<file path="config.mk">
export PLATFORM = ihp-sg13g2
export DESIGN_NAME = pc_redirect_ctrl_flat
export DESIGN_NICKNAME = d
export VERILOG_FILES = /design/src/rtl/pc_redirect_ctrl_pkg.sv /design/src/rtl/pc_redirect_ctrl_if.sv /design/src/rtl/pc_redirect_ctrl_sat_counter.sv /design/src/rtl/pc_redirect_ctrl.sv /design/src/flat_wrapper.sv
export SDC_FILE = /design/constraint.sdc
export NUM_CORES = 1
export LEC_CHECK = 0
export ABC_CLOCK_PERIOD_IN_PS = 1190
export BUFFER_PORTS_ARGS = -buffer_cell sg13g2_buf_2
export CORE_AREA = 18 18 81 84
export CTS_BUF_LIST = sg13g2_buf_8
export DETAILED_ROUTE_END_ITERATION = 10
export DIE_AREA = 0 0 99 102
export SYNTH_ARGS = -nofsm -noshare
export SYNTH_HDL_FRONTEND = slang
export SYNTH_SLANG_ARGS = --single-unit
</file>
<file path="constraint.sdc">
create_clock -name clk -period 1.19 [get_ports clk]
set_input_delay 0.357 -clock clk [delete_from_list [all_inputs] [get_ports clk]]
set_output_delay 0.357 -clock clk [all_outputs]
set_load 0.02 [all_outputs]
</file>
<file path="src/rtl/pc_redirect_ctrl_pkg.sv">
// pc_redirect_ctrl_pkg: opcode/func constants, sel_pc encodings, FSM states and branch-condition helper (package pc_ctrl_pkg)
package pc_ctrl_pkg;
  localparam logic [5:0] OP_RTYPE = 6'h00;
  localparam logic [5:0] OP_J     = 6'h02;
  localparam logic [5:0] OP_JAL   = 6'h03;
  localparam logic [5:0] OP_BEQ   = 6'h04;
  localparam logic [5:0] OP_BNE   = 6'h05;
  localparam logic [5:0] OP_BLEZ  = 6'h06;
  localparam logic [5:0] OP_BGTZ  = 6'h07;
  localparam logic [5:0] FN_JR    = 6'h08;
  localparam logic [5:0] FN_JALR  = 6'h09;
  typedef enum logic [1:0] {SEL_PC4, SEL_JMP, SEL_BR, SEL_JR} sel_pc_e;
  typedef enum logic [1:0] {IDLE, DELAY, FLUSH} state_e;
  function automatic logic br_cond(input logic [5:0] op, input logic zf, input logic nf);
    return (op == OP_BEQ  &&  zf) ||
           (op == OP_BNE  && !zf) ||
           (op == OP_BLEZ && (zf || nf)) ||
           (op == OP_BGTZ && !zf && !nf);
  endfunction
endpackage

</file>
<file path="src/rtl/pc_redirect_ctrl_if.sv">
// pc_redirect_ctrl_if: pipeline-side bus of pc_redirect_ctrl; master = pipeline, slave = controller.
// Signals: ID_inst/ID_valid, EXE_inst/EXE_valid, zf, nf, stall in; sel_pc, flush, busy out.
// With REDIRECT_STATS_EN defined, adds br_taken_cnt and jmp_cnt (CNT_W bits).
interface pc_redirect_ctrl_if #(parameter int CNT_W = 16);
  logic [31:0] ID_inst;
  logic        ID_valid;
  logic [31:0] EXE_inst;
  logic        EXE_valid;
  logic        zf;
  logic        nf;
  logic        stall;
  logic [1:0]  sel_pc;
  logic        flush;
  logic        busy;
`ifdef REDIRECT_STATS_EN
  logic [CNT_W-1:0] br_taken_cnt;
  logic [CNT_W-1:0] jmp_cnt;
`endif
  modport master (
    output ID_inst, ID_valid, EXE_inst, EXE_valid, zf, nf, stall,
    input  sel_pc, flush, busy
`ifdef REDIRECT_STATS_EN
    , input br_taken_cnt, jmp_cnt
`endif
  );
  modport slave (
    input  ID_inst, ID_valid, EXE_inst, EXE_valid, zf, nf, stall,
    output sel_pc, flush, busy
`ifdef REDIRECT_STATS_EN
    , output br_taken_cnt, jmp_cnt
`endif
  );
endinterface

</file>
<file path="src/rtl/pc_redirect_ctrl_sat_counter.sv">
// sat_counter: W-bit up-counter that sticks at all-ones; ports clk, nrst (async active-low), en, count.
module sat_counter #(
  parameter int W = 16
) (
  input  logic         clk,
  input  logic         nrst,
  input  logic         en,
  output logic [W-1:0] count
);
  logic [W-1:0] count_q;
  always_ff @(posedge clk or negedge nrst)
    if (!nrst) count_q <= '0;
    else if (en && count_q != '1) count_q <= count_q + W'(1);
  assign count = count_q;
endmodule

</file>
<file path="src/rtl/pc_redirect_ctrl.sv">
// pc_redirect_ctrl: PC redirect select and IF/ID flush sequencing for EXE branches and ID jumps.
// Ports: clk, nrst (async active-low), bus (pc_redirect_ctrl_if.slave).
// Optional macro REDIRECT_STATS_EN adds saturating br_taken_cnt/jmp_cnt statistics.
module pc_redirect_ctrl
  import pc_ctrl_pkg::*;
#(
  parameter int BR_FLUSH_CYCLES = 2,
  parameter int J_FLUSH_DELAY   = 1,
  parameter int J_FLUSH_CYCLES  = 1,
  parameter int CNT_W           = 16
) (
  input logic              clk,
  input logic              nrst,
  pc_redirect_ctrl_if.slave bus
);
  if (BR_FLUSH_CYCLES < 1 || BR_FLUSH_CYCLES > 7 || J_FLUSH_DELAY < 0 || J_FLUSH_DELAY > 3 ||
      J_FLUSH_CYCLES < 1 || J_FLUSH_CYCLES > 7 || CNT_W < 4 || CNT_W > 32) begin : g_bad_param
    $error("pc_redirect_ctrl: parameter out of range");
  end
  state_e     state_q, state_d;
  logic [2:0] cnt_q, cnt_d;
  logic       flush_q;
  logic       taken, jmp_j, jmp_r, idle, jmp_acc;
  logic       unused_bits;
  assign unused_bits = ^{bus.ID_inst[25:6], bus.EXE_inst[25:0]};
  assign taken   = bus.EXE_valid && br_cond(bus.EXE_inst[31:26], bus.zf, bus.nf);
  assign jmp_j   = bus.ID_valid && (bus.ID_inst[31:26] == OP_J || bus.ID_inst[31:26] == OP_JAL);
  assign jmp_r   = bus.ID_valid && bus.ID_inst[31:26] == OP_RTYPE &&
                   (bus.ID_inst[5:0] == FN_JR || bus.ID_inst[5:0] == FN_JALR);
  assign idle    = state_q == IDLE;
  // Jumps are only acted on from IDLE; a simultaneous taken branch is older and wins.
  assign jmp_acc = idle && (jmp_j || jmp_r) && !taken;
  assign bus.sel_pc = bus.stall     ? SEL_PC4 :
                      taken         ? SEL_BR  :
                      idle && jmp_j ? SEL_JMP :
                      idle && jmp_r ? SEL_JR  : SEL_PC4;
  always_comb begin
    state_d = state_q;
    cnt_d   = cnt_q;
    if (taken) begin
      state_d = FLUSH;
      cnt_d   = 3'(BR_FLUSH_CYCLES);
    end else if (jmp_acc) begin
      state_d = J_FLUSH_DELAY > 0 ? DELAY : FLUSH;
      cnt_d   = J_FLUSH_DELAY > 0 ? 3'(J_FLUSH_DELAY) : 3'(J_FLUSH_CYCLES);
    end else if (!idle) begin
      state_d = cnt_q != 3'd1 ? state_q : state_q == DELAY ? FLUSH : IDLE;
      cnt_d   = cnt_q != 3'd1 ? cnt_q - 3'd1 : state_q == DELAY ? 3'(J_FLUSH_CYCLES) : 3'd0;
    end
  end
  always_ff @(posedge clk or negedge nrst)
    if (!nrst) begin
      state_q <= IDLE;
      cnt_q   <= '0;
      flush_q <= 1'b0;
    end else if (!bus.stall) begin
      state_q <= state_d;
      cnt_q   <= cnt_d;
      flush_q <= state_d == FLUSH;
    end
  assign bus.flush = flush_q;
  assign bus.busy  = !idle;
`ifdef REDIRECT_STATS_EN
  sat_counter #(.W(CNT_W)) u_br_cnt (
    .clk(clk), .nrst(nrst), .en(taken && !bus.stall), .count(bus.br_taken_cnt)
  );
  sat_counter #(.W(CNT_W)) u_jmp_cnt (
    .clk(clk), .nrst(nrst), .en(jmp_acc && !bus.stall), .count(bus.jmp_cnt)
  );
`endif
endmodule

</file>
<file path="src/flat_wrapper.sv">
// flat-port wrapper written by rule: the top's interface ports become plain ports
module pc_redirect_ctrl_flat import pc_ctrl_pkg::*;
#(
  parameter int BR_FLUSH_CYCLES = 2,
  parameter int J_FLUSH_DELAY   = 1,
  parameter int J_FLUSH_CYCLES  = 1,
  parameter int CNT_W           = 16
)
  (clk, nrst, bus_ID_inst, bus_ID_valid, bus_EXE_inst, bus_EXE_valid, bus_zf, bus_nf, bus_stall, bus_sel_pc, bus_flush, bus_busy);
  pc_redirect_ctrl_if #(.CNT_W(CNT_W)) bus_i ();
  input logic clk;
  input logic nrst;
  input wire logic [$bits(bus_i.ID_inst)-1:0] bus_ID_inst;
  input wire logic [$bits(bus_i.ID_valid)-1:0] bus_ID_valid;
  input wire logic [$bits(bus_i.EXE_inst)-1:0] bus_EXE_inst;
  input wire logic [$bits(bus_i.EXE_valid)-1:0] bus_EXE_valid;
  input wire logic [$bits(bus_i.zf)-1:0] bus_zf;
  input wire logic [$bits(bus_i.nf)-1:0] bus_nf;
  input wire logic [$bits(bus_i.stall)-1:0] bus_stall;
  output wire logic [$bits(bus_i.sel_pc)-1:0] bus_sel_pc;
  output wire logic [$bits(bus_i.flush)-1:0] bus_flush;
  output wire logic [$bits(bus_i.busy)-1:0] bus_busy;
  assign bus_i.ID_inst = bus_ID_inst;
  assign bus_i.ID_valid = bus_ID_valid;
  assign bus_i.EXE_inst = bus_EXE_inst;
  assign bus_i.EXE_valid = bus_EXE_valid;
  assign bus_i.zf = bus_zf;
  assign bus_i.nf = bus_nf;
  assign bus_i.stall = bus_stall;
  assign bus_sel_pc = bus_i.sel_pc;
  assign bus_flush = bus_i.flush;
  assign bus_busy = bus_i.busy;
  pc_redirect_ctrl #(.BR_FLUSH_CYCLES(BR_FLUSH_CYCLES), .J_FLUSH_DELAY(J_FLUSH_DELAY), .J_FLUSH_CYCLES(J_FLUSH_CYCLES), .CNT_W(CNT_W)) u_core (.clk(clk), .nrst(nrst), .bus(bus_i));
endmodule
</file>
==> results of run 1 <==
power by group:
part           switching (W)  internal, W
combinational      0.0000912     0.000113
sequential         0.0000420     0.000354
clock              0.0000585     0.000185
what timing repair did:
action / CTS / global route
gates cloned: 0 / 0
resized for setup: 2 / 3
endpoints found under the setup margin: 2 / 4
pin swaps: 6 / 2
cell usage in the layout, fill, tap and decap left out, types with 3 or more instances in the layout:
cell type,synthesis,routed
a21oi_1,4,3
buf_1,0,8
buf_2,0,25
buf_8,0,5
dfrbpq_1,6,6
inv_1,3,3
nand2_1,3,3
nand3_1,3,3
nand4_1,3,3
nor2b_1,4,4
o21ai_1,5,5
sequential cells by signal (all words and copies together), names as in the netlist:
name / cells
u_core.bus.flush: 1
u_core.state_q: 2
u_core.cnt_q: 3
cells by family (layout without fill, tap and decap cells):
logic type	count (synthesis)	in the layout	synth area share [%]
AND/OR/NAND/NOR	30	30	40.5
AO/OA/AOI/OAI	13	13	16.1
flip-flops	6	6	35.7
buffers and inverters	4	42	3.74
XOR/XNOR	1	1	1.76
multiplexers	1	1	2.20
cells in the mapped netlist (2+ instances only):
library cell  n
nor4_2        2
and2_1        2
nand3_1       3
o21ai_1       5
a21oi_1       4
nor2_2        2
nand2_1       3
dfrbpq_1      6
or3_1         2
inv_1         3
a21o_1        2
nor2b_1       4
nand4_1       3
metrics by stage:
step | instances | TNS [ns] | util [%] | total power [W] | area (sq um)
2_1_floorplan | 55 | -0.102 | - | 0.000509 | 829
3_3_place_gp | 90 | -0.439 | 28.1 | 0.000588 | 1120
3_5_place_dp | 90 | -0.505 | 28.1 | 0.000595 | 1120
4_1_cts | 93 | -0.377 | 30.5 | 0.000842 | 1220
5_1_grt | 93 | -0.575 | 31.5 | 0.000896 | 1260
6_report | 93 | -0.420 | 31.5 | 0.000844 | 1260
worst reg2reg max path: cells and delay by family, from the launching register on:
family	cells	stage delay, ns
buffers and inverters	1	0.09
AOI/OAI and AO/OA	1	0.08
DFF	1	0.20
and+or+nand+nor	4	0.42
layer usage:
layer / up-vias / GRT usage [%] / routed length (um)
Metal5: - / 0 / 0
Metal4: 0 / 0 / 9
Metal3: 4 / 5.98 / 1160
Metal2: 211 / 6.68 / 927
Metal1: 281 / - / -
cell type report:
class	instances	area (sq um)	share of cell area, %
multi-input cells	45	504	39.9
inverters	3	16.3	1.29
flip-flops and latches	6	294	23.3
clock buffers	3	70.8	5.60
repair buffers	36	377	29.9
worst max path at each step:
stage                    start             to  slack, ns  cells past startpoint
3_3_place_gp   bus_ID_inst[30]  bus_sel_pc[1]      -0.19                      6
3_5_place_dp   bus_ID_inst[30]  bus_sel_pc[0]      -0.21                      6
5_1_grt        bus_ID_inst[29]  bus_sel_pc[0]      -0.29                      6
2_1_floorplan  bus_ID_inst[30]  bus_sel_pc[0]      -0.06                      4
4_1_cts        bus_ID_inst[29]  bus_sel_pc[1]      -0.19                      6
6_report       bus_ID_inst[29]  bus_sel_pc[1]      -0.22                      6
==> flow_metrics.tcl, run 1 <==
set metrics [dict create \
    rsz0062_at_grt "yes" \
    synth.area.top_cells "dfrbpq_1 36%, o21ai_1 5.5%, nor4_2 5.3%" \
    fin_hold_ws_ns 0.315 \
    syn_avg_cell_area_sq_um 15.0 \
    initial_core_util_pct 20.5 \
    yosysTopAreaCell "dfrbpq_1" \
    status "finished with violations" \
    routed_wl_um 2090 \
    die_y_um 102 \
    cts_buffers 3 \
    critPathCaptureType "output pin" \
    ir_worst_vdd_mv 2.32 \
    clk_path_buf_depth 2 \
    yosysWarningCount 1 \
    grt_pass1_wl_um 3390 \
    ff2ff_path_depth 6 \
    skew_ns 0.00132 \
    grt_max_degree 9 \
    fin_ws_ns -0.219 \
    htreeDepth 1 \
    final-hold-violation-count 0 \
    ys_seq_area_share_pct 35.7 \
    tritoncts "built" \
    ios 75 \
    setup-violations-final 2 \
    p_leak_nw 177 \
    ctsHoldBuffers 0 \
    violations "setup timing" \
    synthFlopType "dfrbpq_1" \
    postCtsSetupBuffers 0 \
    synth_cell_types 27 \
    io_buffers 27 \
    syn-num-nets 126 \
    crit_chain "buf_16, nor4_2, nand3_1, or3_2, a21oi_2, buf_8" \
    crit_path_start_kind "input pin" \
    synthCells 55 \
    drive_above_1_share_pct 43.0 \
    maxCapViolations 0 \
    n_tap_cell 0 \
    cts-root-buf "buf_8" \
    area_delta_synth_final_pct 53.3 \
    routedWlPerCell_um 22.5 \
    ant_nets 0 \
    drt_iter0_markers 24 \
    dp_slack_ns -0.210 \
    antenna_found_initial 0 \
    critPathKind "in -> out" \
    slowest_delay_ns 0.20 \
    dp_hpwl_um 1730 \
    cpLargestDelayFamily "simple AND/OR/NAND/NOR gates" \
    min_period_ns 1.41 \
    rows 17 \
    worstHoldEndpoint "u_core.bus.flush" \
    path_buf_inv 2 \
    layout.nets 166 \
    syn_area_sq_um 824 \
    drv_fanout 0 \
    core_area_sq_um 4010 \
    vias_per_cell 5.33 \
    maxSlewViolCount 0 \
    hold_start "u_core.bus.flush" \
    fill_cells 291 \
    fmax_mhz 710 \
    timing.reg2reg.setup_slack_ns 0.28 \
    rr_endpoint "u_core.cnt_q[0]" \
    die-area_sq_um 10100 \
    worst_slew_pin_slew_ns 0.129 \
    relSlewSlack_pct 94.9 \
    gr-total-overflow 0 \
    netlist.area_leader.share_pct 35.7 \
    ys_seq_elements 6 \
    cp.required_ns 0.83 \
    cts.clk_slew.worst_paths_ns 0.02 \
    clock_latency_ns 0.12 \
    crit_path_top_delay_cell "or3_2" \
    vias 496 \
    antenna_cells 0 \
    gp_congestion 0.591 \
    post-route-period-util_pct 118 \
    hold_path.class "reg -> reg" \
    clock_sinks 6 \
    grt_use_total_pct 3.16 \
    first_pass_iters 4 \
    power_density_nw_per_um2 668 \
    critPathMaxFanout 2 \
    r2r-start "u_core.state_q[1]" \
    die_w_um 99 \
    holdPathStages 1 \
    drc 0 \
    arrival_ns 1.05 \
    grt_pass1_vias 536 \
]
Note: power is estimated with default switching activity, not from simulation.
==> inputs of run 2 (changes only) <==
- BUFFER_PORTS_ARGS: -buffer_cell sg13g2_buf_2 -> default
- DONT_BUFFER_PORTS: default -> 1
==> flow_metrics.tcl, run 2 (same netlist as run 1, synthesis figures left out) <==
set metrics [dict create \
    crit_path_top_delay_cell "nor4_2" \
    relSlewSlack_pct 94.9 \
    cpLargestDelayFamily "simple AND/OR/NAND/NOR gates" \
    cts-root-buf "buf_8" \
    ff2ff_path_depth 6 \
    hold_start "bus_stall" \
    ant_nets 0 \
    setup_tns_ns -0.160 \
    dp_hpwl_um 1490 \
    routedWlPerCell_um 26.4 \
    grt_use_total_pct 2.61 \
    critPathMaxFanout 2 \
    vias_per_cell 6.28 \
    dp_slack_ns -0.113 \
    grt_max_degree 15 \
    holdPathStages 1 \
    cts.clk_slew.worst_paths_ns 0.02 \
    drc 0 \
    largest_reg_flops 3 \
    worst_slew_pin_slew_ns 0.129 \
    rr_endpoint "u_core.cnt_q[0]" \
    p_sw_w 0.000170 \
    cp.required_ns 0.83 \
    ir_worst_vdd_mv 13.8 \
    violations "setup timing" \
    antenna_cells 0 \
    tritoncts "built" \
    timing.reg2reg.setup_slack_ns 0.29 \
    p_leak_nw 195 \
    n_tap_cell 0 \
    die-area_sq_um 10100 \
    min_period_ns 1.28 \
    fmax_mhz 779 \
    rows 17 \
    cts-resized-gates 0 \
    maxSlewViolCount 0 \
    gp_congestion 0.610 \
    postCtsSetupBuffers 0 \
    area_delta_synth_final_pct 15.6 \
    worstHoldEndpoint "u_core.state_q[1]" \
    clock_sinks 6 \
    initial_core_util_pct 20.5 \
    die_w_um 99 \
    r2r-start "u_core.state_q[1]" \
    maxCapViolations 0 \
    critPathCaptureType "output pin" \
    crit_path_start_kind "input pin" \
    ios 75 \
    fin_ws_ns -0.0934 \
    cts_buffers 3 \
    die_y_um 102 \
    crit_chain "nor4_2, a21oi_1, or2_1, nor3_2, buf_8" \
    setup-violations-final 2 \
    path_buf_inv 1 \
    first_pass_iters 4 \
    grt_pass1_wl_um 2770 \
    clockPowerShare_pct 30.7 \
    final-hold-violation-count 0 \
    p_sw_share_pct 21.6 \
    power_density_nw_per_um2 827 \
    core_area_sq_um 4010 \
    layout.nets 137 \
    comb_power_share_pct 19.0 \
    grt_pass1_vias 456 \
    clk_path_buf_depth 2 \
    rsz0062_at_grt "yes" \
    skew_ns 0.000622 \
    max_flop_register "u_core.cnt_q" \
    fin_hold_ws_ns 0.321 \
    internal_power_w 0.000617 \
    slowest_delay_ns 0.15 \
    final_cell_mix "6 x buf_1, 6 x dfrbpq_1, 5 x o21ai_1" \
    htreeDepth 1 \
    io_buffers 0 \
    status "finished with violations" \
    gr-total-overflow 0 \
    routed_wl_um 1690 \
    p_seq_share_pct 50.3 \
    ctsHoldBuffers 0 \
    vias 402 \
    clock_latency_ns 0.12 \
    drv_fanout 0 \
    hold_path.class "in -> reg" \
    antenna_found_initial 0 \
    critPathKind "in -> out" \
    post-route-period-util_pct 108 \
    arrival_ns 0.93 \
    drive_above_1_share_pct 20.3 \
    drt_iter0_markers 29 \
]
run 2: layout make-up:
class / count / area [sq um]
fill: 287 / 3060
multi-input combinational: 45 / 504
sequential: 6 / 294
clock buffer: 3 / 70.8
timing repair buffer: 7 / 67.1
inverter: 3 / 16.3
run 2: power by group through the flow:
stage	Clock (W)	Sequential, W	Combinational [W]
6_report	0.000242	0.000396	0.000150
3_5_place_dp	0	0.000398	0.000149
4_1_cts	0.000246	0.000396	0.000150
5_1_grt	0.000258	0.000402	0.000174
2_1_floorplan	0	0.000388	0.000120
3_3_place_gp	0	0.000396	0.000147
run 2: worst max-delay path by stage:
stage / end / slack [ns] / cells after the start / from
finish: bus_sel_pc[0] / -0.09 / 5 / bus_ID_inst[1]
global route: bus_sel_pc[0] / -0.15 / 5 / bus_ID_inst[30]
CTS: bus_sel_pc[0] / -0.10 / 5 / bus_ID_inst[1]
detailed placement: bus_sel_pc[0] / -0.11 / 5 / bus_ID_inst[30]
global placement: bus_sel_pc[0] / -0.10 / 5 / bus_ID_inst[30]
floorplan: bus_sel_pc[0] / -0.06 / 4 / bus_ID_inst[30]
run 2: per-stage QoR:
step                instance area [sq um]  util (%)  total power [W]  std cells
floorplan                             829         -         0.000509         55
global placement                      882      22.0         0.000543         61
detailed placement                    882      22.0         0.000547         61
CTS                                   953      23.8         0.000792         64
global route                          953      23.8         0.000835         64
finish                                953      23.8         0.000787         64
run 2: routing by layer:
layer	GRT usage, %	vias up	routed length, um
Metal2	4.94	170	617
Metal5	0	-	0
Metal3	5.39	8	1040
Metal4	0	0	26
Metal1	-	224	-
